===== config.mk =====
export PLATFORM = ihp-sg13g2
export DESIGN_NAME = sound_player
export DESIGN_NICKNAME = d
export VERILOG_FILES = /design/src/rtl/sound_player.sv
export SDC_FILE = /design/constraint.sdc
export NUM_CORES = 1
export LEC_CHECK = 0
export CORE_MARGIN = 17
export CORE_UTILIZATION = 47
export DETAILED_ROUTE_END_ITERATION = 8
export DONT_BUFFER_PORTS = 1
export GPL_ROUTABILITY_DRIVEN = 0
export PLACE_DENSITY = 0.76
export SLEW_MARGIN = 0
export SYNTH_ARGS = -nofsm -noshare
export SYNTH_HDL_FRONTEND = slang
export SYNTH_SLANG_ARGS = --single-unit

===== constraint.sdc =====
create_clock -name clk -period 1.8 [get_ports clk]
set_input_delay 0.36 -clock clk [delete_from_list [all_inputs] [get_ports clk]]
set_output_delay 0.36 -clock clk [all_outputs]
set_load 0.02 [all_outputs]

===== src/rtl/sound_player.sv =====
// Sound-effect sequencer: plays one of four short note sequences as a square
// wave on audio_out, triggered by a rising edge on playsound.
module sound_player #(
  parameter int unsigned NOTE_LEN   = 3000000,
  parameter int unsigned TONE_SHIFT = 0
) (
  input  logic       clk,
  input  logic       reset,
  input  logic       playsound,
  input  logic [1:0] soundselector,
  input  logic       mute,
  output logic       audio_out,
  output logic       busy,
  output logic [1:0] current_sound
);

  localparam int unsigned NCW = (NOTE_LEN > 1) ? $clog2(NOTE_LEN) : 1;
  localparam logic [NCW-1:0] NOTE_LAST = NCW'(NOTE_LEN - 1);

  typedef enum logic {IDLE, PLAY} state_t;

  state_t         state;
  logic           play_q;
  logic           armed;
  logic [1:0]     note_idx;
  logic [NCW-1:0] note_cnt;
  logic [15:0]    tone_cnt;
  logic           phase;

  logic [15:0]    raw;
  logic [15:0]    h;
  logic [1:0]     last_idx;
  logic           tone_hit;
  logic           note_end;
  logic           trig;
  logic           phase_next;

  function automatic logic [15:0] half_period(input logic [15:0] tv);
    logic [15:0] hp;
    hp = tv >> TONE_SHIFT;
    if (tv != 16'd0 && hp == 16'd0) hp = 16'd1;
    return hp;
  endfunction

  always_comb begin
    raw      = '0;
    last_idx = '0;
    case (current_sound)
      2'd0: begin
        last_idx = 2'd0;
        raw      = 16'd5733;
      end
      2'd1: begin
        last_idx = 2'd2;
        case (note_idx)
          2'd0:    raw = 16'd11467;
          2'd1:    raw = 16'd9101;
          default: raw = 16'd7653;
        endcase
      end
      2'd2: begin
        last_idx = 2'd3;
        case (note_idx)
          2'd0:    raw = 16'd15306;
          2'd1:    raw = 16'd0;
          2'd2:    raw = 16'd22933;
          default: raw = 16'd30612;
        endcase
      end
      default: begin
        last_idx = 2'd3;
        case (note_idx)
          2'd0:    raw = 16'd11467;
          2'd1:    raw = 16'd9101;
          2'd2:    raw = 16'd7653;
          default: raw = 16'd5733;
        endcase
      end
    endcase
  end

  // The original edge detect fired on the first clock after reset if playsound
  // was already high; armed blocks that until playsound has been seen low.
  always_comb begin
    h          = half_period(raw);
    tone_hit   = (h != 16'd0) && (tone_cnt == h - 16'd1);
    note_end   = (note_cnt == NOTE_LAST);
    trig       = playsound && !play_q && armed;
    phase_next = tone_hit ? ~phase : phase;
  end

  always_ff @(posedge clk or posedge reset) begin
    if (reset) begin
      state         <= IDLE;
      play_q        <= 1'b0;
      armed         <= 1'b0;
      note_idx      <= '0;
      note_cnt      <= '0;
      tone_cnt      <= '0;
      phase         <= 1'b0;
      busy          <= 1'b0;
      current_sound <= '0;
      audio_out     <= 1'b0;
    end else begin
      play_q <= playsound;
      if (!playsound) armed <= 1'b1;
      if (trig) begin
        state         <= PLAY;
        busy          <= 1'b1;
        current_sound <= soundselector;
        note_idx      <= '0;
        note_cnt      <= '0;
        tone_cnt      <= '0;
        phase         <= 1'b0;
        audio_out     <= 1'b0;
      end else begin
        case (state)
          IDLE: begin
            busy      <= 1'b0;
            phase     <= 1'b0;
            audio_out <= 1'b0;
          end
          PLAY: begin
            if (note_end) begin
              note_cnt  <= '0;
              tone_cnt  <= '0;
              phase     <= 1'b0;
              audio_out <= 1'b0;
              if (note_idx == last_idx) begin
                state <= IDLE;
                busy  <= 1'b0;
              end else begin
                note_idx <= note_idx + 2'd1;
              end
            end else begin
              note_cnt  <= note_cnt + 1'b1;
              phase     <= phase_next;
              audio_out <= phase_next & ~mute;
              if (tone_hit || h == 16'd0) tone_cnt <= '0;
              else                        tone_cnt <= tone_cnt + 16'd1;
            end
          end
          default: state <= IDLE;
        endcase
      end
    end
  end

endmodule

# Word-level counts from Yosys, hierarchy flattened
# Index checks and enable logic that the tools add are counted.
# op_classes
n_eq_ne	10
n_reduce_logical	16
mux	32
add_sub_neg	4
n_bitwise	4
# op_table
cell	count
one-hot mux 15 bit (3 select lines)	2
two-way mux 16 bit	5
two-way mux 22 bit	3
one-hot mux 14 bit (3 select lines)	1
zero test 16 bit	2
nonzero test 16 bit	2
one-hot mux 14 bit (2 select lines)	1
adder 22 x 1 -> 22 bit, second input constant	1
== test 22 bit, second input constant	1
adder 16 x 1 -> 16 bit, second input constant	1
== test 16 bit	1
subtractor 16 x 1 -> 16 bit, second input constant	1
two-way mux 1 bit	12
two-way mux 2 bit	4
!= test 3 x 1 -> 1 bit, second input constant	2
one-hot mux 1 bit (2 select lines)	3
== test 2 x 1 -> 1 bit, second input constant	2
== test 2 bit, second input constant	2
logical AND 1 bit	4
zero test 2 bit	2
one-hot mux 2 bit (2 select lines)	1
nonzero test 2 bit	2
NOT 1 bit	3
AND reduction 3 bit	1
other kinds (7)	7
# totals
inputBits	6
elab_cells	76
ff_bits	48
out_inout_bits	4

# Depth between registers and ports, before layout
# Gate-level depths: netlist of run 1.
# logic_depth
word_depth	14
depth_mapped	10
ltp_nobuf	7

# Worst setup path before layout of run 1
# OpenSTA, ideal clock, no wires.
# synth_path
path_type	register to register
startpoint	register current_sound[1]
endpoint	register tone_cnt[10]
required_ns	1.680
path_buffers	2
path_slack_ns	0.351
stages_incl_launch_ff	10
t_arrival_ns	1.330
cell_sequence	dfrbpq_1 buf_4 nor2b_1 xnor2_1 a221oi_1 nor3_1 or3_1 o21ai_1 buf_8 nor2_2
# synth_between
elab_chain_len	13
# synth_lines
item	line_no	source
start, declared	14	output logic [1:0] current_sound
start signal, assigned	110	current_sound <= soundselector;
== test 2 bit, or another cell as far along	48	case (current_sound)
one-hot mux 15 bit (3 select lines) *	48	
nonzero test 16 bit or zero test 16 bit (tied branches)	41	if (tv != 16'd0 && hp == 16'd0) hp = 16'd1;
logical AND 1 bit	41	
two-way mux 16 bit *	41	
subtractor 16 x 1 -> 16 bit	86	tone_hit = (h != 16'd0) && (tone_cnt == h - 16'd1);
== test 16 bit	86	
logical AND 1 bit	86	
logical OR 1 bit *	139	if (tone_hit || h == 16'd0) tone_cnt <= '0;
two-way mux 16 bit *	139	
two-way mux 16 bit *	124	if (note_end) begin
two-way mux 16 bit *	117	case (state)
two-way mux 16 bit *	107	if (trig) begin
end signal, assigned	140	else tone_cnt <= tone_cnt + 16'd1;
end, declared	27	logic [15:0] tone_cnt;
# Mark *: on every way between the ends. The rest lies on a longest branch, timed or not. The select of a mux whose other input is x is not followed.
# A chain may end at the register's enable or synchronous reset.

# Final worst setup path of run 1
# layout_path
startpoint	register current_sound[1]
endpoint	register tone_cnt[6]
# The elaborated chain is that of the path after synthesis.

==> results of run 1 <==
[worst max-delay path, delay by kind of cell (launching register included)]
family / cells / cell delay (ns)
AND/OR/NAND/NOR: 4 / 0.49
AO/OA/AOI/OAI: 3 / 0.25
flip-flops: 1 / 0.25
buffers and inverters: 3 / 0.54
[routing by layer]
layer   vias to the layer above  GRT usage, %  share of wire, %  wire length, um
Metal5                        -             0             0.023                2
Metal3                       80          10.5                47             4030
Metal4                        2         0.394               5.1              435
Metal1                     1294             -                 -                -
Metal2                     1138          14.7                48             4130
[through the flow]
stage                     worst slack (ns)  hold slack [ns]
after CTS                            0.160            0.145
after detailed placement             0.173            0.288
after global placement               0.219            0.282
final                                0.152            0.161
after floorplan                      0.351            0.271
after global routing                0.0156            0.123
[Yosys cell counts, drive strengths merged]
cell    count
dfrbpq     48
nor2       43
o21ai      31
nand2      29
nand3      21
buf        20
xnor2      17
xor2       17
a21oi      16
inv        15
nor3       15
nand2b     11
nand4      11
nor2b      10
mux2        7
or2         7
nor4        6
a22oi       5
and2        5
and3        5
and4        4
a221oi      3
nand3b      3
a21o        2
or3         2
or4         1
[report_power, final]
group / total [mW] / switching (mW) / internal (mW)
combinational: 0.262 / 0.148 / 0.114
clock: 0.399 / 0.215 / 0.184
sequential: 1.58 / 0.0539 / 1.52
[state kept, by name, indices dropped and copies added, names as in the netlist]
signal and cells:
audio_out 1, busy 1, current_sound 2, note_cnt 22, play_q 1, tone_cnt 16, state 1, phase 1
armed 1, note_idx 2
[final timing paths]
path	end	from	slack (ns)	cells after the start
worst min-delay path	play_q$_DFF_PP0_	playsound	0.16	0
worst max register to register	tone_cnt[6]$_DFFE_PP0P_	current_sound[1]$_DFFE_PP0P_	0.15	10
worst max-delay path	tone_cnt[6]$_DFFE_PP0P_	current_sound[1]$_DFFE_PP0P_	0.15	10
worst min register to register	note_cnt[21]$_DFFE_PP0P_	note_cnt[21]$_DFFE_PP0P_	0.30	1
max in group asynchronous	tone_cnt[15]$_DFFE_PP0P_	reset	0.96	3
min in group asynchronous	note_cnt[3]$_DFFE_PP0P_	reset	0.39	1
[repair_timing]
action | in CTS | in global routing
hold buffers | 0 | 0
gates resized for setup | 0 | 1
hold endpoints to repair | 0 | 0
endpoints found under the setup margin | 0 | 2
[layout make-up]
| class | count | area (um2) | share of cell area (%) |
|---|---|---|---|
| flip-flops and latches | 48 | 2350 | 42.0 |
| clock buffers | 9 | 131 | 2.33 |
| repair buffers | 34 | 263 | 4.70 |
| multi-input cells | 271 | 2770 | 49.5 |
| inverters | 15 | 81.6 | 1.46 |
[cell families (layout without fill, tap and decap cells)]
| family | count (synthesis) | after routing |
|---|---|---|
| multiplexers | 7 | 7 |
| flip-flops | 48 | 48 |
| buffers and inverters | 35 | 58 |
| XOR/XNOR | 34 | 34 |
| AND/OR/NAND/NOR | 173 | 173 |
| AO/OA/AOI/OAI | 57 | 57 |
==> results.cfg, run 1 <==
[routing]
dr.pass1.iters = 4
initialDrtViolationCount = 175
routedWlPerCell_um = 22.8
via_per_inst = 6.67
routed_wl_um = 8600
drc_errors = 0
final_antenna_net_count = 0
num_vias = 2514

[sta]
rsz0062_at_grt = no
fanout_violations = 0
drv_slew = 0
fin_crit_sh_pct = 91.5
setup_violations = 0
slew_headroom_pct = 84.3
finClkSkew_ns = 0.00615
fin_tns_setup_ns = 0
finalCriticalPeriod_ns = 1.65
hold_viol_final = 0
worstMarginPinSlew_ns = 0.394
max_freq_mhz = 607

[setup_path]
path_max_fanout = 8
cp_slowest_stage_delay_ns = 0.25
crit_path_top_delay_cell = dfrbpq_1
cp_cell_sequence = buf_1, nand3b_1, o21ai_1, a21oi_1, nand4_1, or3_1, o21ai_1, buf_2, buf_4, nor2_2
critical_path_required_ns = 1.91
critPathCaptureType = register
critical_path_class = reg2reg
start_kind = register
path_common_cell = o21ai_1
arrival_ns = 1.76

[die]
placementRows = 28
dieHeight_um = 142
start_util_pct = 48.2
core_um2 = 11400
ioPinCount = 10
n_tap_cell = 0
die_x_um = 142
die_area_um2 = 20200

[layout]
final_area_um2 = 5600
fillCellCount = 677
antenna_cells = 0
drive_above_1_share_pct = 8.22
finalNonFillerCells = 377
mostFrequentLayoutCells = dfrbpq_1, nor2_1, o21ai_1
syn_to_final_growth_pct = 2.22
nNetsFinal = 385
utilization_pct = 49.2
layout_commonest_cell = dfrbpq_1

[logic_synthesis]
synth_compound_area_share_pct = 10.0
yosys_register_bits = 48
synthesis.area_um2 = 5480
synth_xor_xnor_area_share_pct = 9.01
synth_comb_area_leader = simple AND/OR/NAND/NOR gates
synth-simple-area-share_pct = 29.3
syn_inst = 354
avgSynthCellArea_um2 = 15.5
synth_top_cell_area_share_pct = 42.9
muxShareOfSynthArea_pct = 2.32
ys_warn_count = 1
synthDistinctLibCells = 35
ys_seq_area_share_pct = 42.9
syn_nets = 360
synth_area_leader_cell = dfrbpq_1
synth_area_leaders = dfrbpq_1, o21ai_1, xnor2_1

[grt]
grt_pass1_wl_um = 14700
grt-ovfl-total = 0
grt_max_degree = 9
first_global_vias = 2559
grt_use_total_pct = 6.28
antenna_found_initial = 0

[placement]
placed_area_um2 = 5470
dpl.hpwl_um = 6440
dp.cells = 368
port_buffers = 0

[clocking]
postCtsSetupRepairBufs = 0
numCtsBuffers = 9
root_buffer = buf_4
cts_max_level = 3
clock_path_buffers = 2
worstSkewPairLatency_ns = 0.23
cts_tree = built
cts.sinks = 48
clkTransAtPathRegs_ns = 0.05

[power_and_ir_drop]
power.leakage_nw = 381
ir_drop_mv = 3.28
p_per_area_nw_per_um2 = 400
finalPower_mw = 2.24

[flow_run]
drv_cap = 0

[outcome]
status = completed

[worst_hold_path]
hold_path.class = in2reg
Note: power is estimated with default switching activity, not from simulation.
==> inputs of run 2 (changes only) <==
- CORE_MARGIN: 17 -> unset
==> run 2 against run 1 <==
  * Highest routed layer is now Metal4
  * Worst hold slack got worse by 0.0065 ns
  * Non-clock buffer count is 2 lower
  * First-iteration DRC count fell by 23%
  * Critical path depth fell by 1
  * Sequential share of layout area up 0.19 points
  * Worst setup slack improved by 0.0025 ns
  * Via count fell by 0.80%
  * Core utilization down 0.22 points
  * Clock skew is 0.0047 ns higher
  * Largest cell class unchanged
  * Register-to-register slack hardly changed
==> results.cfg, run 2 (synthesized netlist as in run 1, its figures left out) <==
[die]
start_util_pct = 48.2
die_x_um = 143
placementRows = 28
dieHeight_um = 143
core_um2 = 11400
die_area_um2 = 20400
ioPinCount = 10
n_tap_cell = 0

[power_and_ir_drop]
power.leakage_nw = 381
p_per_area_nw_per_um2 = 403
ir_drop_mv = 3.38
finalPower_mw = 2.25

[layout]
layout_commonest_cell = dfrbpq_1
nNetsFinal = 383
largest_reg_flops = 22
reg_top3 = note_cnt (22), tone_cnt (16)
fillCellCount = 676
mostFrequentLayoutCells = dfrbpq_1, nor2_1, o21ai_1
antenna_cells = 0
syn_to_final_growth_pct = 1.75
drive_above_1_share_pct = 7.47
regMostFlops = note_cnt
utilization_pct = 49.0

[sta]
setup_violations = 0
fin_crit_sh_pct = 91.4
fanout_violations = 0
setup_slack_ns = 0.155
finClkSkew_ns = 0.0108
finalCriticalPeriod_ns = 1.65
slew_headroom_pct = 84.8
drv_slew = 0
hold_viol_final = 0
rsz0062_at_grt = no
worstMarginPinSlew_ns = 0.382
max_freq_mhz = 608
fin_tns_setup_ns = 0

[placement]
place_ws_ns = 0.169
dpl.hpwl_um = 6500
port_buffers = 0

[setup_path]
path_max_fanout = 8
critical_path_required_ns = 1.91
timing.rr.end = tone_cnt[7]$_DFFE_PP0P_
reg2reg_from = current_sound[1]$_DFFE_PP0P_
ff2ff_path_depth = 9
critPathCaptureType = register
rrSetupSlack_ns = 0.15
start_kind = register
arrival_ns = 1.76
setup.worst_path.start = current_sound[1]$_DFFE_PP0P_
critical_path_class = reg2reg

[clocking]
post_cts_resize_count = 0
cts.sinks = 48
clock_path_buffers = 2
worstSkewPairLatency_ns = 0.24
numCtsBuffers = 9
root_buffer = buf_4
cts_hold_buf = 0
clkTransAtPathRegs_ns = 0.05
cts_tree = built
cts_max_level = 3
postCtsSetupRepairBufs = 0

[routing]
num_vias = 2494
drc_errors = 0
routed_wl_um = 8650
initialDrtViolationCount = 135
wl_metal4_um = 278
via_per_inst = 6.65
wl_metal3_um = 3870
wl_metal2_um = 4500
dr.pass1.iters = 4
highest_layer = Metal4
routedWlPerCell_um = 23.1
final_antenna_net_count = 0

[grt]
antenna_found_initial = 0
grt_pass1_wl_um = 14700
first_global_vias = 2501
grt-ovfl-total = 0
grt_use_total_pct = 6.29
grt_max_degree = 9

[worst_hold_path]
min_to = play_q$_DFF_PP0_
whs_path_depth = 0
min_from = playsound
hold_path.class = in2reg

[outcome]
status = completed

[flow_run]
drv_cap = 0
run 2: power breakdown:
group          total (mW)  switching (mW)  internal, mW
sequential           1.58          0.0587          1.52
combinational       0.254           0.142         0.112
clock               0.411           0.227         0.184
total                2.25           0.428          1.82
run 2: metrics by stage:
stage	hold WS, ns	cell area (um2)	cells
finish	0.154	5580	375
detailed placement	0.293	5450	366
CTS	0.141	5580	375
global placement	0.281	5450	366
floorplan	0.271	5480	354
global route	0.120	5580	375
run 2: metal layers:
metal | vias to the layer above | global-route usage, %
Metal4 | 0 | 0.0456
Metal3 | 58 | 9.69
Metal5 | - | 0
Metal1 | 1299 | -
Metal2 | 1137 | 16.2
run 2: area by class of cell:
type | count | area [um2] | area share [%]
clock buffer | 9 | 131 | 2.34
sequential | 48 | 2350 | 42.2
multi-input combinational | 271 | 2770 | 49.8
inverter | 15 | 81.6 | 1.46
timing repair buffer | 32 | 238 | 4.26
run 2: worst max-delay path: stages (launching register included):
cell and delay [ns]:
dfrbpq_1 0.26, buf_1 0.22, nand3b_1 0.12, o21ai_1 0.05, a21oi_1 0.11, nand4_1 0.13
or3_1 0.18, o21ai_1 0.12, buf_1 0.24, nor2_2 0.08
run 2: how the worst max path moves through the flow:
| stage | end | slack [ns] | depth (start not counted) |
|---|---|---|---|
| global route | tone_cnt[9]$_DFFE_PP0P_ | 0.02 | 9 |
| finish | tone_cnt[7]$_DFFE_PP0P_ | 0.15 | 9 |
| detailed placement | tone_cnt[7]$_DFFE_PP0P_ | 0.17 | 9 |
| CTS | tone_cnt[7]$_DFFE_PP0P_ | 0.16 | 9 |
| global placement | tone_cnt[2]$_DFFE_PP0P_ | 0.19 | 10 |
| floorplan | tone_cnt[10]$_DFFE_PP0P_ | 0.35 | 9 |
==> inputs of run 3 (changes only) <==
- PLACE_DENSITY: 0.76 -> unset
- clock period: 1.8 -> 2.1 ns (I/O delays scaled with it)
==> run 3 against run 2 <==
  * Clock-buffer cell count stayed put
  * Worst hold slack better by 0.055 ns
  * Final cell count is 1.3% lower
  * First-iteration DRC count is 6.7% lower
  * Sequential share of layout area is 0.26 points higher
  * Clock power is 13% lower
  * Clock skew is 0.0018 ns higher
  * Global-route usage hardly changed
  * Sequential power is 15% lower
  * Via count is 2.7% lower
  * Core utilization is 0.30 points lower
  * Highest routed layer unchanged
==> results.cfg, run 3 (synthesized netlist as in run 1, its figures left out) <==
[setup_path]
path_max_fanout = 8
critPathTopFamily = buffers and inverters
setup.worst_path.start = note_idx[1]$_DFFE_PP0P_
arrival_ns = 1.81
reg2reg_from = note_idx[1]$_DFFE_PP0P_
timing.rr.end = tone_cnt[6]$_DFFE_PP0P_
cp_slowest_stage_delay_ns = 0.26
critical_path_required_ns = 2.23
start_kind = register
cp_cell_sequence = buf_1, nor2b_1, a22oi_1, a22oi_1, nand4_1, or3_1, o21ai_1, buf_2, buf_2, nor2_2
critPathCaptureType = register
critical_path_class = reg2reg
crit_path_top_delay_cell = dfrbpq_1
rrSetupSlack_ns = 0.42
crit_buf_inv = 3
ff2ff_path_depth = 10

[clocking]
cts.sinks = 48
postCtsSetupRepairBufs = 0
clkTransAtPathRegs_ns = 0.05
cts_hold_buf = 0
cts_tree = built
cts_max_level = 3
worstSkewPairLatency_ns = 0.25
root_buffer = buf_4
numCtsBuffers = 9
clock_path_buffers = 2
post_cts_resize_count = 0

[die]
placementRows = 28
core_um2 = 11400
die_x_um = 143
die_area_um2 = 20400
n_tap_cell = 0
ioPinCount = 10
start_util_pct = 48.2
dieHeight_um = 143

[routing]
routedWlPerCell_um = 23.4
via_per_inst = 6.56
initialDrtViolationCount = 126
wl_metal3_um = 4170
num_vias = 2427
routed_wl_um = 8660
wl_metal2_um = 4330
drc_errors = 0
dr.pass1.iters = 4
final_antenna_net_count = 0
wl_metal4_um = 165

[outcome]
status = completed

[grt]
grt-ovfl-total = 0
first_global_vias = 2539
grt_max_degree = 9
antenna_found_initial = 0
grt_use_metal3_pct = 10.7
metal2_usage_pct = 15.1
grt_busiest_layer = Metal2
grt_use_total_pct = 6.33
use_metal4_pct = 0.0684
grt_pass1_wl_um = 14600

[sta]
finalCriticalPeriod_ns = 1.68
rsz0062_at_grt = no
worstMarginPinSlew_ns = 0.387
drv_slew = 0
finClkSkew_ns = 0.0126
fanout_violations = 0
setup_violations = 0
slew_headroom_pct = 84.6
max_freq_mhz = 594
fin_tns_setup_ns = 0
fin_crit_sh_pct = 80.2
hold_viol_final = 0

[layout]
nNetsFinal = 378
regMostFlops = note_cnt
drive_above_1_share_pct = 7.84
mostFrequentLayoutCells = dfrbpq_1, nor2_1, o21ai_1
largest_reg_flops = 22
antenna_cells = 0
syn_to_final_growth_pct = 1.13
layout_commonest_cell = dfrbpq_1
reg_top3 = note_cnt (22), tone_cnt (16)

[worst_hold_path]
hold_path.class = in2reg
min_to = play_q$_DFF_PP0_
min_from = playsound
whs_path_depth = 0

[power_and_ir_drop]
p_per_area_nw_per_um2 = 349
finalPower_mw = 1.93
power.leakage_nw = 382
ir_drop_mv = 3.54

[flow_run]
drv_cap = 0

[placement]
dpl.hpwl_um = 6510
port_buffers = 0
[run 3: cell types whose count changed in the layout (fill, tap and decap cells not counted)]
cell   delta
buf_2     +1
buf_1     -6
[run 3: worst max path at each step]
stage                               end  cells past startpoint  slack (ns)
2_1_floorplan  tone_cnt[15]$_DFFE_PP0P_                      7        0.61
3_3_place_gp   tone_cnt[15]$_DFFE_PP0P_                      7        0.37
3_5_place_dp   tone_cnt[15]$_DFFE_PP0P_                      7        0.30
4_1_cts         tone_cnt[8]$_DFFE_PP0P_                     10        0.38
5_1_grt         tone_cnt[6]$_DFFE_PP0P_                     10        0.27
6_report        tone_cnt[6]$_DFFE_PP0P_                     10        0.42
[run 3: worst register-to-register path: cells and delay by family, from the launching register on]
family,cells,stage delay [ns]
compound gates,3,0.29
flops,1,0.26
simple gates,4,0.50
buf+inv,3,0.53
[run 3: per-stage QoR]
step / std cells / hold WS, ns / worst slack, ns / utilization, % / cell area (um2)
after floorplan: 354 / 0.271 / 0.612 / - / 5480
after global placement: 361 / 0.282 / 0.368 / 47.5 / 5410
after detailed placement: 361 / 0.288 / 0.298 / 47.5 / 5410
after CTS: 370 / 0.200 / 0.385 / 48.7 / 5540
after global routing: 370 / 0.174 / 0.271 / 48.7 / 5540
final: 370 / 0.209 / 0.416 / 48.7 / 5540
[run 3: per-layer routing]
layer,share of wire (%),vias up
Metal4,1.9,0
Metal5,0,-
Metal3,48,40
Metal2,50,1107
Metal1,-,1280
[run 3: final cells by class]
type                            instances  area, um2
Inverter                               15       81.6
Sequential cell                        48       2350
Fill cell                             684       5840
Multi-Input combinational cell        271       2770
Clock buffer                            9        131
Timing Repair Buffer                   27        203
[run 3: where the power goes]
part	internal (mW)	switching, mW	total, mW
Combinational	0.0945	0.125	0.219
Sequential	1.31	0.0473	1.35
Clock	0.158	0.201	0.359
Total	1.56	0.373	1.93
